<file path="config.mk">
export PLATFORM = ihp-sg13g2
export DESIGN_NAME = branch_resolve_unit
export DESIGN_NICKNAME = d
export VERILOG_FILES = /design/src/rtl/branch_resolve_unit.sv
export SDC_FILE = /design/constraint.sdc
export NUM_CORES = 1
export LEC_CHECK = 0
export ABC_AREA = 0
export BUFFER_PORTS_ARGS = -buffer_cell sg13g2_buf_2
export CORE_MARGIN = 25
export CORE_UTILIZATION = 60
export DETAILED_ROUTE_END_ITERATION = 12
export GPL_ROUTABILITY_DRIVEN = 0
export PLACE_DENSITY = 0.95
export SKIP_LAST_GASP = 1
export SLEW_MARGIN = 20
export SYNTH_ARGS = -nofsm -noshare
export SYNTH_HDL_FRONTEND = slang
export SYNTH_SLANG_ARGS = --single-unit
</file>
<file path="constraint.sdc">
create_clock -name clk -period 4.2 [get_ports clk]
set_input_delay 0.42 -clock clk [delete_from_list [all_inputs] [get_ports clk]]
set_output_delay 0.42 -clock clk [all_outputs]
set_load 0.005 [all_outputs]
</file>
<file path="src/rtl/branch_resolve_unit.sv">
// ID-stage branch resolver: operand forwarding mux, funct3 compare, target adder,
// load-use stall FSM and registered redirect. Optional BRANCH_STATS_EN adds stats counters.
module branch_resolve_unit #(
    parameter int XLEN = 32
) (
    input  logic            clk,
    input  logic            rst,
    input  logic            id_valid,
    input  logic [31:0]     id_inst,
    input  logic [XLEN-1:0] id_pc,
    input  logic [XLEN-1:0] rs1_data,
    input  logic [XLEN-1:0] rs2_data,
    input  logic [XLEN-1:0] ex_result,
    input  logic [XLEN-1:0] mem_result,
    input  logic [1:0]      fwd_a,
    input  logic [1:0]      fwd_b,
    input  logic            ex_is_load,
    input  logic            mem_is_load,
    input  logic [4:0]      ex_rd,
    input  logic [4:0]      mem_rd,
    output logic            stall_id,
    output logic            redirect_valid,
    output logic [XLEN-1:0] redirect_pc,
    output logic            flush_if,
    output logic            illegal_br
`ifdef BRANCH_STATS_EN
    ,
    output logic [31:0]     br_taken_cnt,
    output logic [31:0]     br_ntaken_cnt,
    output logic [31:0]     br_stall_cnt
`endif
);

    typedef enum logic {IDLE, STALL} state_t;

    state_t          state, state_nxt;
    logic [1:0]      cnt, cnt_nxt;
    logic            resolve;
    logic            taken;
    logic            illegal;
    logic            is_branch;
    logic            hz_ex, hz_mem;
    logic [4:0]      rs1, rs2;
    logic [2:0]      funct3;
    logic [XLEN-1:0] op_a, op_b;
    logic [XLEN-1:0] imm;
    logic [XLEN-1:0] target;

    assign rs1       = id_inst[19:15];
    assign rs2       = id_inst[24:20];
    assign funct3    = id_inst[14:12];
    assign is_branch = id_valid && (id_inst[6:0] == 7'b1100011);
    assign hz_ex     = ex_is_load && (ex_rd != 5'd0) && ((ex_rd == rs1) || (ex_rd == rs2));
    assign hz_mem    = mem_is_load && (mem_rd != 5'd0) && ((mem_rd == rs1) || (mem_rd == rs2));

    // Select 11 is reserved and falls back to the register file.
    assign op_a = (fwd_a == 2'b01) ? mem_result : (fwd_a == 2'b10) ? ex_result : rs1_data;
    assign op_b = (fwd_b == 2'b01) ? mem_result : (fwd_b == 2'b10) ? ex_result : rs2_data;

    assign imm     = {{19{id_inst[31]}}, id_inst[31], id_inst[7], id_inst[30:25], id_inst[11:8], 1'b0};
    assign target  = id_pc + imm;
    assign illegal = (funct3[2:1] == 2'b01);

    // NOTE: every signal written in an always_comb gets a default first so no path leaves it unassigned (no latch).
    always_comb begin
        taken = 1'b0;
        case (funct3)
            3'b000:  taken = (op_a == op_b);
            3'b001:  taken = (op_a != op_b);
            3'b100:  taken = ($signed(op_a) <  $signed(op_b));
            3'b101:  taken = ($signed(op_a) >= $signed(op_b));
            3'b110:  taken = (op_a <  op_b);
            3'b111:  taken = (op_a >= op_b);
            default: taken = 1'b0;
        endcase
    end

    always_comb begin
        state_nxt = state;
        cnt_nxt   = cnt;
        stall_id  = 1'b0;
        resolve   = 1'b0;
        case (state)
            IDLE: begin
                // A branch behind a taken redirect is on the wrong path.
                if (is_branch && !redirect_valid) begin
                    if (hz_ex) begin
                        stall_id  = 1'b1;
                        cnt_nxt   = 2'd1;
                        state_nxt = STALL;
                    end else if (hz_mem) begin
                        stall_id  = 1'b1;
                        cnt_nxt   = 2'd0;
                        state_nxt = STALL;
                    end else begin
                        resolve = 1'b1;
                    end
                end
            end
            STALL: begin
                if (!is_branch) begin
                    state_nxt = IDLE;
                end else if (cnt != 2'd0) begin
                    stall_id = 1'b1;
                    cnt_nxt  = cnt - 2'd1;
                end else begin
                    resolve   = 1'b1;
                    state_nxt = IDLE;
                end
            end
            default: state_nxt = IDLE;
        endcase
    end

    // NOTE: sequential state uses non-blocking assignments so all registers update together at the edge.
    always_ff @(posedge clk) begin
        if (rst) begin
            state          <= IDLE;
            cnt            <= 2'd0;
            redirect_valid <= 1'b0;
            flush_if       <= 1'b0;
            redirect_pc    <= '0;
            illegal_br     <= 1'b0;
        end else begin
            state          <= state_nxt;
            cnt            <= cnt_nxt;
            redirect_valid <= resolve && taken;
            flush_if       <= resolve && taken;
            illegal_br     <= resolve && illegal;
            if (resolve && taken) redirect_pc <= target;
        end
    end

`ifdef BRANCH_STATS_EN
    always_ff @(posedge clk) begin
        if (rst) begin
            br_taken_cnt  <= '0;
            br_ntaken_cnt <= '0;
            br_stall_cnt  <= '0;
        end else begin
            if (resolve && taken && (br_taken_cnt != '1))
                br_taken_cnt <= br_taken_cnt + 32'd1;
            if (resolve && !taken && (br_ntaken_cnt != '1))
                br_ntaken_cnt <= br_ntaken_cnt + 32'd1;
            if (stall_id && (br_stall_cnt != '1))
                br_stall_cnt <= br_stall_cnt + 32'd1;
        end
    end
`endif

endmodule

</file>
== Word level (Yosys, flattened, before mapping) ==
Index checks and enable logic that the tools add are counted.
Operators by class
  $add $sub $neg: 2
  order comparisons: 4
  equal/unequal tests: 21
  mux-type cells: 23
  bitwise gates (word level): 1
  reductions and logical operators: 16
Operators with widths (count)
  32-bit two-way mux: 4
  32-bit >= comparator: 2
  32-bit < comparator: 2
  32-bit adder: 1
  32-bit equality test: 1
  32-bit != test: 1
  5-bit equality test: 4
  3-bit equality test (second input constant): 4
  1-bit two-way mux: 10
  2-bit two-way mux: 5
  5-bit nonzero test: 2
  1-bit logical AND: 8
  7-bit equality test (second input constant): 1
  2-bit by 1-bit equality test with 1-bit output (second input constant): 3
  1-bit one-hot mux with 6 select lines: 1
  2-bit equality test (second input constant): 2
  2-bit by 1-bit != test with 1-bit output (second input constant): 2
  1-bit one-hot mux with 2 select lines: 2
  2-bit one-hot mux with 2 select lines: 1
  4-bit AND reduction: 1
  3-bit by 1-bit equality test with 1-bit output (second input constant): 1
  3-bit logical NOT: 1
  3-bit != test (second input constant): 1
  1-bit logical OR: 2
  5 further kinds: 5
Storage, ports and cells
  flip-flop bits (word level): 37
  input bits: 211
  output and inout bits: 36

== Longest topological paths before layout ==
Gate-level depths: netlist of the first run.
  depth in word-level cells: 8
  gate-level depth with buffers: 18
  depth with buffers taken out: 12

== Worst setup path before layout of the first run ==
OpenSTA, ideal clock, no wires.
  path type: input to register
  start: input port fwd_a[0]
  end: register redirect_pc[10]
  library setup time: 0.122 ns
  arrival: 2.435 ns
  data required time: 4.078 ns
  slack: 1.643 ns
  stages: 16
  cells stage by stage: buf_8 -> buf_16 -> mux2_1 -> mux2_1 -> xor2_1 -> or4_1 -> or4_1 -> nand2b_1 -> nor4_2 -> nand3_1 -> xnor2_1 -> a22oi_1 -> and4_1 -> buf_8 -> buf_16 -> mux2_1
On the way
  cells in the longest elaborated chain, start to end: 6
Ends and longest elaborated chain
  from (decl): RTL line 15  | input logic [1:0] fwd_a,
  2-bit equality test: RTL line 57  | assign op_a = (fwd_a == 2'b01) ? mem_result : (fwd_a == 2'b10) ? ex_result : rs1_data;
  32-bit two-way mux: RTL line 57
  32-bit two-way mux *: RTL line 57
  32-bit >= comparator (tied with other cells): RTL line 73  | 3'b111: taken = (op_a >= op_b);
  1-bit one-hot mux with 6 select lines *: RTL line 67  | case (funct3)
  1-bit logical AND *: RTL line 130  | if (resolve && taken) redirect_pc <= target;
  to (signal assigned): RTL line 130
  to (decl): RTL line 23  | output logic [XLEN-1:0] redirect_pc,
Mark *: on every way between the ends. The rest lies on a longest branch, timed or not.
A chain may end at the register's enable or synchronous reset.

== Worst setup path in the final report of the first run ==
  start: input port fwd_b[0]
  end: register redirect_pc[25]
On the way
  cells in the longest elaborated chain, start to end: 6
Ends and longest elaborated chain
  from (decl): RTL line 16  | input logic [1:0] fwd_b,
  2-bit equality test: RTL line 58  | assign op_b = (fwd_b == 2'b01) ? mem_result : (fwd_b == 2'b10) ? ex_result : rs2_data;
  32-bit two-way mux: RTL line 58
  32-bit two-way mux *: RTL line 58
  32-bit >= comparator (tied with other cells): RTL line 73
  1-bit one-hot mux with 6 select lines *: RTL line 67
  1-bit logical AND *: RTL line 130
Marked as above.

==> results.yml, run 1 <==
floorplanning:
  start_util_pct: 61.4
  chipWidth_um: 193
  core-area_um2: 19900
  taps: 0
  fp.dieH_um: 193
  io_pins: 247
  die_area_um2: 37100
  row_count: 37
route:
  drt-metal2-wl_um: 17500
  via_count: 7212
  postRouteAntennaNets: 0
  firstDrtPassIters: 4
  avgRoutedWirePerCell_um: 27.3
  routed_wirelength_um: 32100
  drc: 0
  wl_metal3_um: 12600
  drtIter0Drc: 757
  wl_metal4_um: 2050
  highest_layer: "Metal5"
  via_per_inst: 6.13
final_layout:
  layout.nets: 1387
  layout-drive-gt1-share_pct: 22.2
  most-common-layout-cells: "buf_2 (248), mux2_1 (215), nor2_1 (80), nor2b_1 (74), xnor2_1 (52)"
  area_growth_pct: 18.8
  stdcell_area_um2: 14500
  mostFrequentLayoutCell: "buf_2"
  n_antenna_cell: 0
clocking:
  clk_pin_slew_ns: 0.03
  cts_tree: "done"
  clkLatencyLatePin_ns: 0.17
  cts_hold_buf: 0
  cts-root-buf: "buf_8"
  cts.sinks: 37
  clk_path_buf_depth: 2
  cts-htree-levels: 3
  numCtsBuffers: 9
  cts_setup_buffers: 0
  cts-resized-gates: 0
sta:
  timing.final.ws_setup_ns: 0.813
  worstMarginPinSlew_ns: 0.523
  rsz0062_at_grt: "no"
  relSlewSlack_pct: 79.1
  drv_fanout: 0
  finalSetupViolCount: 0
  fmax_mhz: 295
  period_needed_ns: 3.39
  skew_ns: 0.00379
  fin_crit_sh_pct: 80.7
  hold_ws_ns: 0.291
  tns_ns: 0
  finalHoldViolations: 0
  maxSlewViolCount: 0
grt:
  grt_pass1_vias: 6981
  track_usage_pct: 11.2
  antenna_found_initial: 0
  grt-ovfl-total: 0
  grt_max_degree: 9
  grt_pass1_wl_um: 47600
yosys:
  synthCells: 889
  synth-seq-area-share_pct: 14.9
  synth_cell_types: 34
  synth_warnings: 1
  synth_compound_area_share_pct: 8.28
  synth_area_per_cell_um2: 13.7
  syn_area_um2: 12200
  ys_ff_latch: 37
  synth_comb_area_leader: "multiplexers"
  yosys.area_share.xor_xnor_pct: 9.88
  synth-simple-area-share_pct: 26.6
  synthMuxAreaShare_pct: 32.3
pwr:
  pwr_density_cell_nw_per_um2: 85.3
  pwr-share-seq_pct: 38.7
  p_sw_w: 0.000340
  p_total_w: 0.00124
  pwr-share-comb_pct: 40.7
  p_int_w: 0.000895
  clkPwrFrac_pct: 20.6
  cellLeakagePower_nw: 441
  switching_share_pct: 27.5
  irDropWorstVdd_mv: 2.03
placement:
  place_area_um2: 14300
  hpwl_um: 28400
  dpl_worst_slack_ns: 0.663
  port-buffer-count: 246
critical_path:
  crit_required_ns: 4.25
  crit_path_cell_trace: "buf_2 > buf_2 > buf_2 > buf_1 > buf_1 > buf_1 > mux2_1 > mux2_1 > nor2b_1 > nor2_1 > nand3_1 > nor4_2 > nand3_1 > xnor2_1 > a22oi_1 > and4_1 > buf_1 > mux2_1"
  cp-end-kind: "register"
  worst_path_most_repeated_cell: "buf_1"
  crit_family: "buffers and inverters"
  cpPeakStageDelay_ns: 0.31
  critPathSlowestCell: "and4_1"
  crit_path_max_fanout: 8
  crit_type: "input port to register"
  critPathArrivalTime_ns: 3.44
  cp-start-kind: "input port"
  cp.buffers_inverters: 7
run:
  drv_cap: 0
min_path:
  min_path_type: "register to register"
run_status:
  status: "complete, no violations"
-- registers in the layout, indices dropped and copies added, names as in the netlist --
signal and count:
state 1, illegal_br 1, cnt 2, flush_if 1, redirect_pc 32
-- cell usage after synthesis, drive strengths merged --
master | number | area [µm²]
a22oi | 10 | 108
nor4 | 8 | 98.0
or2 | 10 | 90.7
nand2 | 30 | 218
a221oi | 10 | 145
and3 | 3 | 38.1
or3 | 2 | 25.4
o21ai | 42 | 381
nand2b | 51 | 468
mux2 | 217 | 3940
nor2b | 74 | 671
nand3 | 24 | 218
or4 | 9 | 131
and4 | 5 | 72.6
nand3b | 3 | 38.1
tiehi | 1 | 7.26
xnor2 | 52 | 755
a21oi | 33 | 299
nor3 | 22 | 200
dfrbpq | 37 | 1810
nand4 | 20 | 218
nor2 | 80 | 581
buf | 59 | 813
and2 | 19 | 172
xor2 | 31 | 450
a21o | 6 | 76.2
inv | 31 | 169
-- cell families after synthesis --
family / Yosys count
buf+inv: 90
flops: 37
compound gates: 101
simple gates: 360
mux: 217
other cells: 1
xor+xnor: 83
-- power groups by stage --
stage	logic, W	registers [W]	clock network, W
floorplan	0.000357	0.000482	0
global placement	0.000470	0.000482	0
detailed placement	0.000492	0.000482	0
CTS	0.000494	0.000478	0.000259
global route	0.000543	0.000478	0.000274
finish	0.000503	0.000478	0.000255
-- routing by layer --
metal,global-route usage (%),up-vias
Metal5,0,-
Metal4,0.766,3
Metal3,15.3,319
Metal1,-,3652
Metal2,30.4,3238
-- worst paths after layout --
| kind | start | end | slack, ns | cells past startpoint |
|---|---|---|---|---|
| min | cnt[1] | cnt[1] | 0.29 | 2 |
| max | fwd_b[0] | redirect_pc[25] | 0.81 | 18 |
| max reg2reg | state | redirect_pc[25] | 2.41 | 11 |
| min reg2reg | cnt[1] | cnt[1] | 0.29 | 2 |
-- stage by stage --
stage / std cells / utilization, %
after floorplan: 925 / -
after global placement: 1165 / 71.8
after detailed placement: 1165 / 71.8
after CTS: 1177 / 72.9
after global routing: 1177 / 72.9
final: 1177 / 72.9
-- cell type report --
cell class	count	area, µm²
Sequential cell	37	1810
Clock buffer	9	212
Fill cell	911	5380
Multi-Input combinational cell	761	9390
Timing Repair Buffer	299	2620
Inverter	31	169
Tie cell	37	269
Clock inverter	3	16.3
-- worst register-to-register path: cells and delay by family (launching register included) --
family,cells,stage delay (ns)
muxes,1,0.18
and+or+nand+nor,7,0.94
buffers and inverters,2,0.28
AOI/OAI and AO/OA,1,0.05
DFF,1,0.21
(Power assumes the default switching activity.)
==> inputs of run 2 (changes only) <==
--- a/config.mk
+++ b/config.mk
@@ -8,10 +8,10 @@
 export ABC_AREA = 0
 export BUFFER_PORTS_ARGS = -buffer_cell sg13g2_buf_2
 export CORE_MARGIN = 25
-export CORE_UTILIZATION = 60
+export CORE_UTILIZATION = 50
 export DETAILED_ROUTE_END_ITERATION = 12
 export GPL_ROUTABILITY_DRIVEN = 0
-export PLACE_DENSITY = 0.95
+export PLACE_DENSITY = 0.86
 export SKIP_LAST_GASP = 1
 export SLEW_MARGIN = 20
 export SYNTH_ARGS = -nofsm -noshare
==> constraint.sdc (replaced) <==
create_clock -name clk -period 2.9 [get_ports clk]
set_input_delay 0.29 -clock clk [delete_from_list [all_inputs] [get_ports clk]]
set_output_delay 0.29 -clock clk [all_outputs]
set_load 0.005 [all_outputs]
==> results.yml, run 2 (synthesized netlist as in run 1, its figures left out) <==
sta:
  period_needed_ns: 2.72
  timing.final.ws_setup_ns: 0.181
  fmax_mhz: 368
  tns_ns: 0
  hold_ws_ns: 0.273
  worstMarginPinSlew_ns: 0.497
  finalHoldViolations: 0
  skew_ns: 0.00172
  maxSlewViolCount: 0
  finalSetupViolCount: 0
  rsz0062_at_grt: "no"
  fin_crit_sh_pct: 93.8
  drv_fanout: 0
  relSlewSlack_pct: 80.2
final_layout:
  final_util_pct: 62.4
  layout.nets: 1396
  top_regs: "redirect_pc (32), cnt (2)"
  most-common-layout-cells: "buf_2 (260), mux2_1 (215), nor2_1 (80), nor2b_1 (74), xnor2_1 (52)"
  fill_cells: 1246
  n_antenna_cell: 0
  largest_reg_flops: 32
  top_register: "redirect_pc"
  layout-drive-gt1-share_pct: 23.7
  mostFrequentLayoutCell: "buf_2"
  area_growth_pct: 20.3
  stdcell_area_um2: 14700
floorplanning:
  fp.dieH_um: 206
  die_area_um2: 42500
  core-area_um2: 23500
  row_count: 40
  taps: 0
  io_pins: 247
  chipWidth_um: 206
  start_util_pct: 51.9
clocking:
  cts-resized-gates: 0
  cts_hold_buf: 0
  clk_path_buf_depth: 2
  cts.sinks: 37
  cts-root-buf: "buf_8"
  clk_pin_slew_ns: 0.03
  numCtsBuffers: 9
  cts_setup_buffers: 0
  clkLatencyLatePin_ns: 0.17
  cts_tree: "done"
  cts-htree-levels: 3
pwr:
  pwr_density_cell_nw_per_um2: 122
  pwr-share-seq_pct: 38.8
  irDropWorstVdd_mv: 3.27
  pwr-share-comb_pct: 40.9
  clkPwrFrac_pct: 20.4
  p_int_w: 0.00130
  p_sw_w: 0.000480
  switching_share_pct: 26.9
  cellLeakagePower_nw: 647
placement:
  port-buffer-count: 246
  dpl_worst_slack_ns: -0.00805
  place_area_um2: 14400
  hpwl_um: 28000
route:
  avgRoutedWirePerCell_um: 26.4
  routed_wirelength_um: 31300
  via_count: 6953
  postRouteAntennaNets: 0
  drc: 0
  drtIter0Drc: 386
  via_per_inst: 5.86
  firstDrtPassIters: 4
critical_path:
  cp-end-kind: "register"
  crit_path_max_fanout: 8
  crit_required_ns: 2.95
  cp-start-kind: "input port"
  critPathArrivalTime_ns: 2.77
  crit_type: "input port to register"
grt:
  track_usage_pct: 9.52
  grt_pass1_wl_um: 47100
  grt-ovfl-total: 0
  grt_pass1_vias: 6985
  grt_max_degree: 9
  antenna_found_initial: 0
run:
  drv_cap: 0
run_status:
  status: "complete, no violations"
min_path:
  min_path_type: "input port to register"
## run 2: through the flow
step | total power, W | instances
floorplan | 0.00122 | 925
global placement | 0.00139 | 1174
detailed placement | 0.00142 | 1174
CTS | 0.00179 | 1186
global route | 0.00188 | 1186
finish | 0.00179 | 1186
## run 2: worst paths after layout
check	startpoint	end	slack, ns	cells past startpoint
min reg2reg	cnt[1]	cnt[1]	0.29	2
max	fwd_a[0]	redirect_pc[5]	0.18	16
min	id_inst[14]	illegal_br	0.27	2
max reg2reg	state	redirect_pc[4]	1.25	12
## run 2: power groups by stage
stage | logic, W | clock network, W | registers, W
after floorplan | 0.000517 | 0 | 0.000698
after global placement | 0.000694 | 0 | 0.000698
final | 0.000729 | 0.000363 | 0.000692
after CTS | 0.000722 | 0.000373 | 0.000692
after detailed placement | 0.000719 | 0 | 0.000698
after global routing | 0.000794 | 0.000398 | 0.000692
## run 2: per-layer routing
layer / share of wire [%] / routed length (µm) / vias up / GRT usage (%)
Metal5: 0 / 0 / - / 0
Metal4: 3.2 / 1010 / 0 / 0.0312
Metal3: 43 / 13400 / 189 / 14.6
Metal2: 54 / 16900 / 3087 / 24.6
Metal1: - / - / 3677 / -
## run 2: area by class of cell
class | instances | area, µm² | share of cell area [%]
inverters | 31 | 169 | 1.15
clock inverters | 3 | 16.3 | 0.111
flip-flops and latches | 37 | 1810 | 12.4
repair buffers | 308 | 2800 | 19.1
multi-input cells | 761 | 9390 | 64.0
tie cells | 37 | 269 | 1.83
clock buffers | 9 | 212 | 1.45
## run 2: worst max-delay path, stage by stage
cell and delay (ns):
buf_2 0.12, buf_1 0.24, mux2_1 0.22, mux2_1 0.14, nor2b_1 0.10, or4_1 0.23
nor3_1 0.16, nand2_1 0.14, nor4_2 0.18, nand3_1 0.13, xnor2_1 0.13, a22oi_1 0.08
and4_1 0.19, buf_8 0.10, buf_2 0.14, mux2_1 0.19
==> inputs of run 3 (changes only) <==
--- a/config.mk
+++ b/config.mk
@@ -12,6 +12,7 @@
 export DETAILED_ROUTE_END_ITERATION = 12
 export GPL_ROUTABILITY_DRIVEN = 0
 export PLACE_DENSITY = 0.86
+export SETUP_SLACK_MARGIN = 0.4
 export SKIP_LAST_GASP = 1
 export SLEW_MARGIN = 20
 export SYNTH_ARGS = -nofsm -noshare
==> results.yml, run 3 (synthesized netlist as in run 1, its figures left out) <==
clocking:
  cts_hold_buf: 0
  numCtsBuffers: 9
  clk_path_buf_depth: 2
  clkLatencyLatePin_ns: 0.17
  clk_pin_slew_ns: 0.03
  cts-root-buf: "buf_8"
  cts-htree-levels: 3
  cts_tree: "done"
  cts.sinks: 37
critical_path:
  rrSetupSlack_ns: 1.29
  crit_type: "input port to register"
  worstReg2RegStart: "state"
  critPathArrivalTime_ns: 2.56
  crit_required_ns: 2.95
  r2r_end: "redirect_pc[23]"
  rr_worst_depth: 12
  cp-end-kind: "register"
  cp-start-kind: "input port"
  crit_path_max_fanout: 8
sta:
  drv_fanout: 0
  maxSlewViolCount: 0
  finalHoldViolations: 0
  finalSetupViolCount: 0
  fmax_mhz: 398
  rsz0062_at_grt: "yes"
  worstMarginPinSlew_ns: 0.493
  hold_ws_ns: 0.270
  period_needed_ns: 2.52
  relSlewSlack_pct: 80.3
  timing.final.ws_setup_ns: 0.385
  skew_ns: 0.00181
  tns_ns: 0
  fin_crit_sh_pct: 86.7
final_layout:
  top_register: "redirect_pc"
  most-common-layout-cells: "buf_2 (259), mux2_1 (211), nor2_1 (80), nor2b_1 (74), xnor2_1 (52)"
  stdcell_count: 1210
  largest_reg_flops: 32
  top_regs: "redirect_pc (32), cnt (2)"
  layout.nets: 1420
  stdcell_area_um2: 15200
  mostFrequentLayoutCell: "buf_2"
  area_growth_pct: 24.7
  layout-drive-gt1-share_pct: 24.8
  n_antenna_cell: 0
route:
  highest_layer: "Metal4"
  wl_metal4_um: 1410
  via_per_inst: 6.00
  firstDrtPassIters: 4
  via_count: 7265
  postRouteAntennaNets: 0
  avgRoutedWirePerCell_um: 27.5
  drt-metal2-wl_um: 18000
  drc: 0
  drtIter0Drc: 500
  routed_wirelength_um: 33300
  wl_metal3_um: 14000
pwr:
  irDropWorstVdd_mv: 7.78
  pwr_density_cell_nw_per_um2: 120
  cellLeakagePower_nw: 631
grt:
  track_usage_pct: 9.60
  grt-ovfl-total: 0
  grt_max_degree: 9
  grt_pass1_vias: 7029
  grt_pass1_wl_um: 47500
  antenna_found_initial: 0
placement:
  placedCellCount: 1174
  place_area_um2: 14400
  port-buffer-count: 246
  hpwl_um: 28000
  dpl_worst_slack_ns: -0.00805
min_path:
  min_path_type: "input port to register"
  holdPathStages: 2
  worstHoldEndpoint: "illegal_br"
  worstHoldStart: "id_inst[14]"
floorplanning:
  start_util_pct: 51.9
  core-area_um2: 23500
  row_count: 40
  die_area_um2: 42500
  chipWidth_um: 206
  fp.dieH_um: 206
  io_pins: 247
  taps: 0
run:
  drv_cap: 0
run_status:
  status: "complete, no violations"
==> run 3: cell count changes in the layout (fill, tap and decap cells not counted) <==
cell    delta
nor4_2     +1
buf_1     +11
nor3_1     -1
mux2_1     -4
buf_2      -1
nor3_2     +1
mux2_2     +4
buf_16     +6
buf_8      +6
nor4_1     -1
buf_4      +2
==> run 3: worst max-delay path: stages <==
cell	delay, ns
buf_16	0.06
buf_16	0.07
buf_16	0.07
mux2_1	0.16
mux2_1	0.17
xnor2_1	0.12
nand4_1	0.20
or4_1	0.27
nand2b_1	0.11
nor4_2	0.17
nand3_1	0.14
xnor2_1	0.14
a22oi_1	0.09
and4_1	0.17
buf_8	0.11
buf_8	0.08
mux2_1	0.16
==> run 3: worst max-delay path by stage <==
stage	slack (ns)	endpoint	startpoint
2_1_floorplan	0.47	redirect_pc[10]	fwd_a[0]
3_3_place_gp	0.10	redirect_pc[7]	fwd_a[0]
3_5_place_dp	-0.008	redirect_pc[5]	fwd_b[0]
4_1_cts	0.38	redirect_pc[0]	fwd_b[0]
5_1_grt	0.27	redirect_pc[23]	fwd_b[0]
6_report	0.38	redirect_pc[23]	fwd_b[0]
==> run 3: power by group <==
part	internal, W	switching, W
sequential	0.000692	0.000000225
combinational	0.000406	0.000367
clock	0.000230	0.000133
==> run 3: layout make-up <==
type	instances	area, µm²
Inverter	31	169
Tie cell	37	269
Clock inverter	3	16.3
Timing Repair Buffer	332	3310
Sequential cell	37	1810
Fill cell	1184	8300
Clock buffer	9	212
Multi-Input combinational cell	761	9420
==> run 3: what timing repair did <==
item	in CTS	in global routing
pin swaps	7	14
setup endpoints to repair	32	32
resized for setup	20	32
setup buffers	4	20
==> run 3: metrics by stage <==
stage,util [%],power [W]
floorplan,-,0.00122
global placement,61.4,0.00139
detailed placement,61.4,0.00142
CTS,62.9,0.00179
global route,64.7,0.00192
finish,64.7,0.00183
==> run 3: routing by layer <==
metal	global-route usage, %	vias to the layer above
Metal4	0.0937	0
Metal3	14.6	242
Metal2	24.8	3303
Metal5	0	-
Metal1	-	3720
